## config.mk

```make
export PLATFORM = ihp-sg13g2
export DESIGN_NAME = add_rc_slice_stage_flat
export DESIGN_NICKNAME = d
export VERILOG_FILES = /design/src/rtl/add_rc_slice_stage_if.sv /design/src/rtl/add_rc_slice_stage.sv /design/src/flat_wrapper.sv
export SDC_FILE = /design/constraint.sdc
export NUM_CORES = 1
export LEC_CHECK = 0
export ABC_AREA = 1
export BUFFER_PORTS_ARGS = -buffer_cell sg13g2_buf_2
export CORE_UTILIZATION = 40
export CTS_CLUSTER_SIZE = 5
export DETAILED_ROUTE_END_ITERATION = 8
export PLACE_DENSITY = 0.69
export SLEW_MARGIN = 20
export SYNTH_ARGS = -nofsm -noshare
export SYNTH_HDL_FRONTEND = slang
export SYNTH_SLANG_ARGS = --single-unit
```

## constraint.sdc

```tcl
create_clock -name clk -period 1.7 [get_ports clk]
set_input_delay 0.34 -clock clk [delete_from_list [all_inputs] [get_ports clk]]
set_output_delay 0.34 -clock clk [all_outputs]
set_load 0.02 [all_outputs]
```

## src/rtl/add_rc_slice_stage_if.sv

```systemverilog
// add_rc_slice_stage_if: signals linking the iota stage to the round controller, RC reader and slice memory
// start/round: round request in; done/err/busy: status out
// rc_in/rc_ld/rc_line/rc_en_cnt: RC file reader link
// slice_addr/slice_in/slice_out/slice_we: slice memory port (asynchronous read)
interface add_rc_slice_stage_if #(parameter int N = 25, parameter int AW = 6);
   logic          start;
   logic [4:0]    round;
   logic [N-1:0]  rc_in;
   logic          rc_ld;
   logic [6:0]    rc_line;
   logic          rc_en_cnt;
   logic [AW-1:0] slice_addr;
   logic [N-1:0]  slice_in;
   logic [N-1:0]  slice_out;
   logic          slice_we;
   logic          busy;
   logic          done;
   logic          err;
   modport slave (
      input  start, round, rc_in, slice_in,
      output rc_ld, rc_line, rc_en_cnt, slice_addr, slice_out, slice_we, busy, done, err
   );
   modport master (
      output start, round, rc_in, slice_in,
      input  rc_ld, rc_line, rc_en_cnt, slice_addr, slice_out, slice_we, busy, done, err
   );
endinterface

```

## src/rtl/add_rc_slice_stage.sv

```systemverilog
// add_rc_slice_stage: loads a round's RC mask from the reader and XORs it into every state slice
// clk: rising-edge clock; rst: asynchronous active-high reset
// bus (slave): start/round request, done/err/busy status, RC reader link, slice memory port
module add_rc_slice_stage #(
   parameter int N      = 25,
   parameter int SLICES = 64,
   parameter int ROUNDS = 24,
   parameter int AW     = 6
) (
   input  logic                 clk,
   input  logic                 rst,
   add_rc_slice_stage_if.slave  bus
);
   typedef enum logic [2:0] {IDLE, LOAD, WAIT, RUN, DONE} state_t;
   state_t        r_state, w_next;
   logic [4:0]    r_round;
   logic [N-1:0]  r_rc;
   logic [AW-1:0] r_addr;
   logic [6:0]    r_line;
   logic          r_err;
   logic          w_legal, w_last;
   assign w_legal = int'(bus.round) < ROUNDS;
   assign w_last  = r_addr == AW'(SLICES - 1);
   always_ff @(posedge clk or posedge rst)
      if (rst) r_state <= IDLE;
      else     r_state <= w_next;
   always_comb
      w_next = r_state == IDLE ? (bus.start ? (w_legal ? LOAD : DONE) : IDLE) :
               r_state == LOAD ? WAIT :
               r_state == WAIT ? RUN :
               r_state == RUN  ? (w_last ? DONE : RUN) : IDLE;
   always_ff @(posedge clk or posedge rst)
      if (rst) begin
         r_round <= '0;
         r_rc    <= '0;
         r_addr  <= '0;
         r_line  <= '0;
         r_err   <= 1'b0;
      end else begin
         if (r_state == IDLE && bus.start) begin
            r_err <= !w_legal;
            if (w_legal) r_round <= bus.round;
         end
         if (r_state == LOAD) r_line <= 7'(r_round) + 7'd1;
         if (r_state == WAIT) r_rc <= bus.rc_in;
         // addr is already 0 on entry to RUN; it returns to 0 after the last slice
         if (r_state == RUN) r_addr <= w_last ? '0 : r_addr + AW'(1);
      end
   // rc_line must be valid during LOAD itself, so it is derived combinationally there
   // and held from the register elsewhere
   always_comb begin
      bus.rc_ld      = r_state == LOAD;
      bus.rc_line    = r_state == LOAD ? 7'(r_round) + 7'd1 : r_line;
      bus.rc_en_cnt  = r_state == RUN;
      bus.slice_we   = r_state == RUN;
      bus.slice_addr = r_addr;
      bus.slice_out  = bus.slice_in ^ r_rc;
      bus.busy       = r_state != IDLE;
      bus.done       = r_state == DONE;
      bus.err        = r_state == DONE && r_err;
   end
endmodule
```

## src/flat_wrapper.sv

```systemverilog
// flat-port wrapper written by rule: the top's interface ports become plain ports
module add_rc_slice_stage_flat 
#(
   parameter int N      = 25,
   parameter int SLICES = 64,
   parameter int ROUNDS = 24,
   parameter int AW     = 6
)
  (clk, rst, bus_start, bus_round, bus_rc_in, bus_slice_in, bus_rc_ld, bus_rc_line, bus_rc_en_cnt, bus_slice_addr, bus_slice_out, bus_slice_we, bus_busy, bus_done, bus_err);
  add_rc_slice_stage_if #(.N(N), .AW(AW)) bus_i ();
  input  logic clk;
  input  logic rst;
  input wire logic [$bits(bus_i.start)-1:0] bus_start;
  input wire logic [$bits(bus_i.round)-1:0] bus_round;
  input wire logic [$bits(bus_i.rc_in)-1:0] bus_rc_in;
  input wire logic [$bits(bus_i.slice_in)-1:0] bus_slice_in;
  output wire logic [$bits(bus_i.rc_ld)-1:0] bus_rc_ld;
  output wire logic [$bits(bus_i.rc_line)-1:0] bus_rc_line;
  output wire logic [$bits(bus_i.rc_en_cnt)-1:0] bus_rc_en_cnt;
  output wire logic [$bits(bus_i.slice_addr)-1:0] bus_slice_addr;
  output wire logic [$bits(bus_i.slice_out)-1:0] bus_slice_out;
  output wire logic [$bits(bus_i.slice_we)-1:0] bus_slice_we;
  output wire logic [$bits(bus_i.busy)-1:0] bus_busy;
  output wire logic [$bits(bus_i.done)-1:0] bus_done;
  output wire logic [$bits(bus_i.err)-1:0] bus_err;
  assign bus_i.start = bus_start;
  assign bus_i.round = bus_round;
  assign bus_i.rc_in = bus_rc_in;
  assign bus_i.slice_in = bus_slice_in;
  assign bus_rc_ld = bus_i.rc_ld;
  assign bus_rc_line = bus_i.rc_line;
  assign bus_rc_en_cnt = bus_i.rc_en_cnt;
  assign bus_slice_addr = bus_i.slice_addr;
  assign bus_slice_out = bus_i.slice_out;
  assign bus_slice_we = bus_i.slice_we;
  assign bus_busy = bus_i.busy;
  assign bus_done = bus_i.done;
  assign bus_err = bus_i.err;
  add_rc_slice_stage #(.N(N), .SLICES(SLICES), .ROUNDS(ROUNDS), .AW(AW)) u_core (.clk(clk), .rst(rst), .bus(bus_i));
endmodule
```

======== After elaboration in Yosys (flattened, before gate mapping) ========
Cells that the tools add are included.
cells by class
  magnitude comparators ................... 1
  reduce and logical (&&, ||, !) cells .... 6
  bitwise operators ....................... 1
  equality and inequality tests ........... 5
  add/sub/neg operators ................... 2
  multiplexer cells ....................... 9
operators with widths
  cell                   count
  $xor A25 B25 Y25       1
  $mux W3                7
  $mux W7                1
  $add A5 B1 Y6 const B  1
  $add A6 B1 Y6 const B  1
  $eq A3 B2 Y1 const B   2
  $eq A6 B6 Y1 const B   1
  $mux W6                1
  $lt A5 B5 Y1 const B   1
  $eq A3 B1 Y1 const B   1
  $eq A3 B3 Y1 const B   1
  $logic_not A3 Y1       1
  $reduce_bool A3 Y1     1
  $logic_and A1 B1 Y1    2
  $reduce_and A2 Y1      1
  $logic_not A1 Y1       1
word-level totals
  flip-flop bits (word level) ............. 47
  word-level logic and storage cells ...... 30
  input port bits ......................... 58
  output and inout bits ................... 44

======== Depth between registers and ports, before layout ========
Gate-level depths: netlist of run 1.
  depth in word-level cells ............... 6
  mapped depth ............................ 6
  gate-level depth less buffers ........... 6

======== Worst setup path before layout of run 1 ========
No wires, ideal clock.
  kind .................................... reg2out
  start ................................... reg u_core.r_state[0]
  end ..................................... out bus_rc_line[0]
  buffers on the path ..................... 1
  arrival time ............................ 848 ps
  stages on the path, launching flop included .. 6
  required time ........................... 1360 ps
  path slack .............................. 512 ps
  cells stage by stage .................... dfrbpq_1 inv_1 nor3_1 buf_2 nor2_1 a21oi_1
on the way
  cells in the longest elaborated chain, start to end .. 2
ends and longest elaborated chain
  item                    RTL line                  text
  start, declared         add_rc_slice_stage.sv:15  state_t r_state, w_next;
  start signal, assigned  add_rc_slice_stage.sv:26  else r_state <= w_next;
  $eq A3 B1 Y1            n/a
  named net bus_rc_ld     flat_wrapper.sv:17        output wire logic [$bits(bus_i.rc_ld)-1:0] bus_rc_ld;
  $mux W7                 add_rc_slice_stage.sv:53  bus.rc_line = r_state == LOAD ? 7'(r_round) + 7'd1 : r_line;
  end, declared           flat_wrapper.sv:18        output wire logic [$bits(bus_i.rc_line)-1:0] bus_rc_line;
The timed path passes the listed nets, and every way through them passes these cells.

======== Worst setup path after layout of run 1 ========
  start ................................... reg u_core.r_state[0]
  end ..................................... out bus_rc_line[1]
on the way
  cells in the longest elaborated chain, start to end .. 2
ends and longest elaborated chain
  item          RTL line
  $eq A3 B1 Y1  add_rc_slice_stage.sv:53
  $mux W7       add_rc_slice_stage.sv:53
No other way between the ends.

==> results.py, run 1 <==
metrics = {
    "sta": {
        "setup_viol": 0,
        "drv_fanout": 0,
        "slew_headroom": 0.903,
        "hold_viol": 0,
        "worst_pin_slew_ps": 243,
        "post-route-period-util": 0.891,
        "fin_crit_ps": 1510,
        "fmax_ghz": 0.660,
        "drv_slew": 0,
        "rsz0062_at_grt": "no",
        "skew_ps": 4.63,
        "finalSetupTns_ps": 0,
    },
    "final_layout": {
        "stdcell_area_um2": 5000,
        "nFillCells": 511,
        "layout_common_cells": "buf_2, dfrbpq_1, xor2_1",
        "drive_gt1_frac": 0.379,
        "layout_commonest_cell": "buf_2",
        "area_growth_syn_to_layout_pct": 29.4,
        "diodes": 0,
        "nets": 368,
    },
    "setup_path": {
        "reg2reg_depth": 5,
        "crit_slowest_cell": "dfrbpq_1",
        "worstPathArrival_ps": 1170,
        "cp_max_fo": 8,
        "path_class": "flop to primary output",
        "path_delay_family": "buffers and inverters",
        "startpoint_type": "flop",
        "end_kind": "primary output",
        "worstReg2RegEnd": "u_core.r_round[3]$_DFFE_PP0P_",
        "r2r-start": "u_core.r_state[0]$_DFF_PP0_",
        "required_ps": 1360,
        "crit_buf_inv": 3,
        "r2r_slack_ps": 700,
        "slowest_delay_ps": 230,
        "path_cells": "inv_1, nor3_1, buf_1, nor2_1, a21oi_1, buf_2",
    },
    "floorplan": {
        "io_pins": 102,
        "initial_utilization": 0.417,
        "rows": 25,
        "die_y_um": 133,
        "core_um2": 9250,
        "nWellTaps": 0,
        "die_area_um2": 17700,
        "die_w_um": 133,
    },
    "yosys": {
        "synth_comb_area_leader": "multiplexers",
        "synth_top_cell_by_area": "dfrbpq_1",
        "synth_compound_area_frac": 0.0353,
        "synth_area_leaders": "dfrbpq_1, mux2_1, xor2_1",
        "ys_warn_count": 1,
        "synthMuxAreaShare": 0.118,
        "synthCells": 186,
        "synth_cell_types": 20,
        "synth_area_um2": 3860,
        "ys_seq_elements": 47,
        "yosys.area_share.simple": 0.102,
        "yosysSeqAreaShare": 0.597,
        "avgSynthCellArea_um2": 20.7,
        "yosysTopAreaCellShare": 0.597,
        "synth_xor_area_frac": 0.113,
        "synth.net_count": 244,
    },
    "hold_path": {
        "min_to": "u_core.r_line[6]$_DFF_PP0_",
        "min_path_type": "flop to flop",
        "worstHoldPathCells": 1,
        "worstHoldStart": "u_core.r_line[6]$_DFF_PP0_",
    },
    "placed_design": {
        "place_area_um2": 4860,
        "hpwlAfterDp_um": 6190,
        "place_congestion": 0.507,
        "port-buffer-count": 101,
    },
    "clock_tree": {
        "ctsRootBufferMaster": "buf_4",
        "path_clk_slew_ps": 50,
        "clk-insertion-delay-late_ps": 230,
        "cts-resized-gates": 0,
        "cts_hold_buffers": 0,
        "cts_setup_buffers": 0,
        "cts_max_level": 3,
        "cts_tree": "done",
        "cts_sinks": 47,
        "cts_buffers": 9,
        "cts_buffer_depth": 2,
    },
    "detailed_routing": {
        "drtIter0Drc": 56,
        "antenna_left": 0,
        "dr.pass1.iters": 3,
        "wl_metal2_um": 4070,
        "metal3_length_um": 3370,
        "maxUsedRoutingLayer": "Metal4",
        "wl_metal4_um": 42,
        "remaining_drc_errors": 0,
        "wl_per_cell_um": 24.2,
        "vias": 1585,
        "vias_per_cell": 5.13,
        "routed_wl_um": 7480,
    },
    "run": {
        "max_cap_violations": 0,
    },
    "global_route": {
        "grt_pass1_vias": 1691,
        "grtUsageTotal": 0.0582,
        "grt_pass1_wl_um": 11100,
        "grt_max_degree": 9,
        "overflow": 0,
        "antenna_found_initial": 0,
    },
    "outcome": {
        "outcome": "completed",
    },
    "power": {
        "seq_power_share": 0.549,
        "combPwrFrac": 0.356,
        "power_switching_mw": 1.25,
        "p_leak_nw": 297,
        "p_int_mw": 3.20,
        "clkPwrFrac": 0.094,
        "switching_share": 0.280,
        "peakVddDrop_mv": 5.75,
        "p_per_area_nw_per_um2": 889,
    },
}
[metal layers]
layer   track usage  up-vias
Metal1            -      894
Metal2        0.149      683
Metal3       0.0909        8
Metal4            0        0
Metal5            0        -
[synthesized netlist by cell type]
library cell	n
dfrbpq_1	47
xor2_1	26
mux2_1	25
nand2_1	18
inv_1	16
nand3_1	11
a21oi_1	8
nor2_1	7
o21ai_1	7
nor2b_1	4
xnor2_1	4
buf_2	3
inv_2	2
nor3_1	2
and2_1	1
buf_1	1
nand2_2	1
nor2_2	1
nor2b_2	1
nor3_2	1
[cells by family after synthesis]
family / count (synthesis)
flip-flops: 47
multiplexers: 25
XOR/XNOR: 30
AND/OR/NAND/NOR: 47
AO/OA/AOI/OAI: 15
buffers and inverters: 22
[worst register-to-register path: cells and delay by family, from the launching register on]
family                 cells  stage delay, ps
AOI/OAI and AO/OA          1              70
DFF                        1             220
buffers and inverters      1              70
and+or+nand+nor            3             520
[power groups by stage]
| stage | Sequential [mW] | Combinational [mW] | Clock, mW |
|---|---|---|---|
| final | 2.44 | 1.58 | 0.419 |
| after global placement | 2.46 | 1.58 | 0 |
| after CTS | 2.45 | 1.62 | 0.438 |
| after floorplan | 2.45 | 1.01 | 0 |
| after detailed placement | 2.47 | 1.60 | 0 |
| after global routing | 2.49 | 1.73 | 0.480 |
[area by class of cell]
| cell class | count | area (um^2) | share of cell area |
|---|---|---|---|
| inverter | 18 | 102 | 0.0203 |
| multi-input combinational | 117 | 1420 | 0.284 |
| clock inverter | 1 | 5.44 | 0.00109 |
| timing repair buffer | 117 | 1030 | 0.207 |
| sequential | 47 | 2300 | 0.461 |
| clock buffer | 9 | 131 | 0.0262 |
[worst max-delay path by stage]
stage                                            from                              endpoint  slack [ps]  depth (start not counted)
after CTS                 u_core.r_state[0]$_DFF_PP0_                        bus_rc_line[1]         160                          6
after global routing      u_core.r_state[0]$_DFF_PP0_                        bus_rc_line[1]          20                          6
after floorplan                                   rst  u_core.bus.slice_addr[0]$_DFFE_PP0P_         330                          1
after detailed placement  u_core.r_state[0]$_DFF_PP0_                        bus_rc_line[1]         430                          6
after global placement    u_core.r_state[0]$_DFF_PP0_                        bus_rc_line[0]         470                          6
final                     u_core.r_state[0]$_DFF_PP0_                        bus_rc_line[1]         190                          6
[flip-flops by register name, summed over array words and instances, names as in the netlist]
signal,flops
u_core.r_err,1
u_core.r_line,7
u_core.r_state,3
u_core.bus.slice_addr,6
u_core.r_rc,25
u_core.r_round,5
[metrics by stage]
stage | setup slack (ps) | power, mW | cells | hold WS (ps) | utilization
finish | 185 | 4.44 | 309 | 277 | 0.540
global route | 19.5 | 4.69 | 309 | 254 | 0.540
CTS | 165 | 4.50 | 309 | 267 | 0.540
detailed placement | 431 | 4.07 | 299 | 265 | 0.525
global placement | 470 | 4.04 | 299 | 267 | 0.525
floorplan | 331 | 3.46 | 186 | 269 | -
Power figures use the tool's default switching activity.
==> run 2: changes to the inputs <==
--- a/config.mk
+++ b/config.mk
@@ -7,10 +7,14 @@
 export LEC_CHECK = 0
 export ABC_AREA = 1
 export BUFFER_PORTS_ARGS = -buffer_cell sg13g2_buf_2
-export CORE_UTILIZATION = 40
+export CELL_PAD_IN_SITES_DETAIL_PLACEMENT = 1
+export CELL_PAD_IN_SITES_GLOBAL_PLACEMENT = 2
+export CORE_UTILIZATION = 32
+export CTS_BUF_LIST = sg13g2_buf_2 sg13g2_buf_4 sg13g2_buf_8
 export CTS_CLUSTER_SIZE = 5
 export DETAILED_ROUTE_END_ITERATION = 8
-export PLACE_DENSITY = 0.69
+export PLACE_DENSITY_LB_ADDON = 0.1
+export SKIP_CTS_REPAIR_TIMING = 1
 export SLEW_MARGIN = 20
 export SYNTH_ARGS = -nofsm -noshare
 export SYNTH_HDL_FRONTEND = slang
==> run 2 against run 1 <==
Cell area down 0.11%; largest cell class unchanged; register-to-register slack lost 60 ps; highest routed layer is now Metal3; core utilization down 11 points; combinational power barely moved.
==> results.py, run 2 (synthesis gave the netlist of run 1 again) <==
metrics = {
    "outcome": {
        "outcome": "completed",
    },
    "detailed_routing": {
        "dr.pass1.iters": 3,
        "metal3_length_um": 3830,
        "wl_metal4_um": 0,
        "vias": 1591,
        "routed_wl_um": 8170,
        "wl_metal2_um": 4340,
        "drtIter0Drc": 60,
        "vias_per_cell": 5.18,
        "antenna_left": 0,
        "remaining_drc_errors": 0,
        "wl_per_cell_um": 26.6,
        "maxUsedRoutingLayer": "Metal3",
    },
    "final_layout": {
        "diodes": 0,
        "fin_cells": 307,
        "layout_common_cells": "buf_2, dfrbpq_1, xor2_1",
        "multi_input_area_um2": 1430,
        "nFillCells": 794,
        "regArea_um2": 2300,
        "drive_gt1_frac": 0.388,
        "top_register": "u_core.r_rc",
        "nets": 366,
        "largest_register_ff_count": 25,
        "layout_commonest_cell": "buf_2",
        "area_growth_syn_to_layout_pct": 29.3,
    },
    "global_route": {
        "overflow": 0,
        "grt_pass1_vias": 1814,
        "grt_pass1_wl_um": 12500,
        "antenna_found_initial": 0,
        "grt_max_degree": 9,
        "grtUsageTotal": 0.0546,
    },
    "floorplan": {
        "io_pins": 102,
        "core_um2": 11600,
        "nWellTaps": 0,
        "rows": 28,
        "die_y_um": 145,
        "initial_utilization": 0.333,
        "die_area_um2": 21000,
        "die_w_um": 145,
    },
    "power": {
        "p_leak_nw": 415,
        "p_per_area_nw_per_um2": 895,
        "peakVddDrop_mv": 4.84,
    },
    "sta": {
        "rsz0062_at_grt": "no",
        "fin_crit_ps": 1520,
        "skew_ps": 2.58,
        "post-route-period-util": 0.894,
        "finalSetupTns_ps": 0,
        "slew_headroom": 0.891,
        "hold_slack_ps": 265,
        "drv_fanout": 0,
        "hold_viol": 0,
        "worst_pin_slew_ps": 272,
        "fmax_ghz": 0.658,
        "setup_viol": 0,
        "worst_slack_ps": 181,
        "drv_slew": 0,
    },
    "placed_design": {
        "pre_cts_ws_ps": 339,
        "place_congestion": 0.568,
        "placed_cells": 297,
        "hpwlAfterDp_um": 6790,
        "port-buffer-count": 101,
    },
    "setup_path": {
        "startpoint_type": "flop",
        "required_ps": 1360,
        "worstPathArrival_ps": 1180,
        "cp_max_fo": 7,
        "path_class": "flop to primary output",
        "end_kind": "primary output",
    },
    "hold_path": {
        "min_path_type": "input port to flop",
    },
    "clock_tree": {
        "cts_sinks": 47,
        "ctsRootBufferMaster": "buf_4",
        "cts_buffer_depth": 2,
        "clk-insertion-delay-late_ps": 230,
        "path_clk_slew_ps": 50,
        "cts_tree": "done",
        "cts_buffers": 9,
        "cts_max_level": 3,
    },
    "run": {
        "max_cap_violations": 0,
    },
}
run 2: cell count changes in the layout (fill, tap and decap cells not counted), sizes merged:
| cell | change |
|---|---|
| buf | -2 |
run 2: routing by layer:
| metal | vias up | global-route usage |
|---|---|---|
| Metal1 | 889 | - |
| Metal2 | 702 | 0.135 |
| Metal3 | 0 | 0.0892 |
| Metal4 | 0 | 0 |
| Metal5 | - | 0 |
run 2: layout make-up:
| type | count | share of cell area |
|---|---|---|
| Sequential cell | 47 | 0.461 |
| Multi-Input combinational cell | 117 | 0.286 |
| Timing Repair Buffer | 115 | 0.205 |
| Clock buffer | 9 | 0.0262 |
| Inverter | 18 | 0.0204 |
| Clock inverter | 1 | 0.00109 |
run 2: critical path, cell delays in order (launching register included):
cell      delay (ps)
dfrbpq_1         230
inv_1             60
nor3_2           170
buf_2            170
buf_1            110
a21oi_1           90
buf_2            120
run 2: through the flow:
| stage | power (mW) | instance area [um^2] | util |
|---|---|---|---|
| 2_1_floorplan | 3.46 | 3860 | - |
| 3_3_place_gp | 4.08 | 4850 | 0.418 |
| 3_5_place_dp | 4.10 | 4850 | 0.418 |
| 4_1_cts | 4.54 | 4980 | 0.430 |
| 5_1_grt | 4.73 | 4990 | 0.431 |
| 6_report | 4.47 | 4990 | 0.431 |
run 2: power by group:
| group | switching [mW] | internal, mW | total, mW |
|---|---|---|---|
| Clock | 0.233 | 0.196 | 0.430 |
| Sequential | 0.224 | 2.22 | 2.44 |
| Combinational | 0.809 | 0.784 | 1.59 |
| Total | 1.27 | 3.20 | 4.47 |
run 2: worst paths after layout:
| kind | startpoint | end | slack [ps] | depth (start not counted) |
|---|---|---|---|---|
| max | u_core.r_state[0]$_DFF_PP0_ | bus_rc_line[1] | 180 | 6 |
| min | bus_round[0] | u_core.r_round[0]$_DFFE_PP0P_ | 270 | 3 |
| max reg2reg | u_core.r_state[0]$_DFF_PP0_ | u_core.r_rc[8]$_DFFE_PP0P_ | 640 | 5 |
| min reg2reg | u_core.r_line[6]$_DFF_PP0_ | u_core.r_line[6]$_DFF_PP0_ | 280 | 1 |
| max in group asynchronous | rst | u_core.r_rc[8]$_DFFE_PP0P_ | 810 | 4 |
| min in group asynchronous | rst | u_core.r_line[6]$_DFF_PP0_ | 450 | 2 |
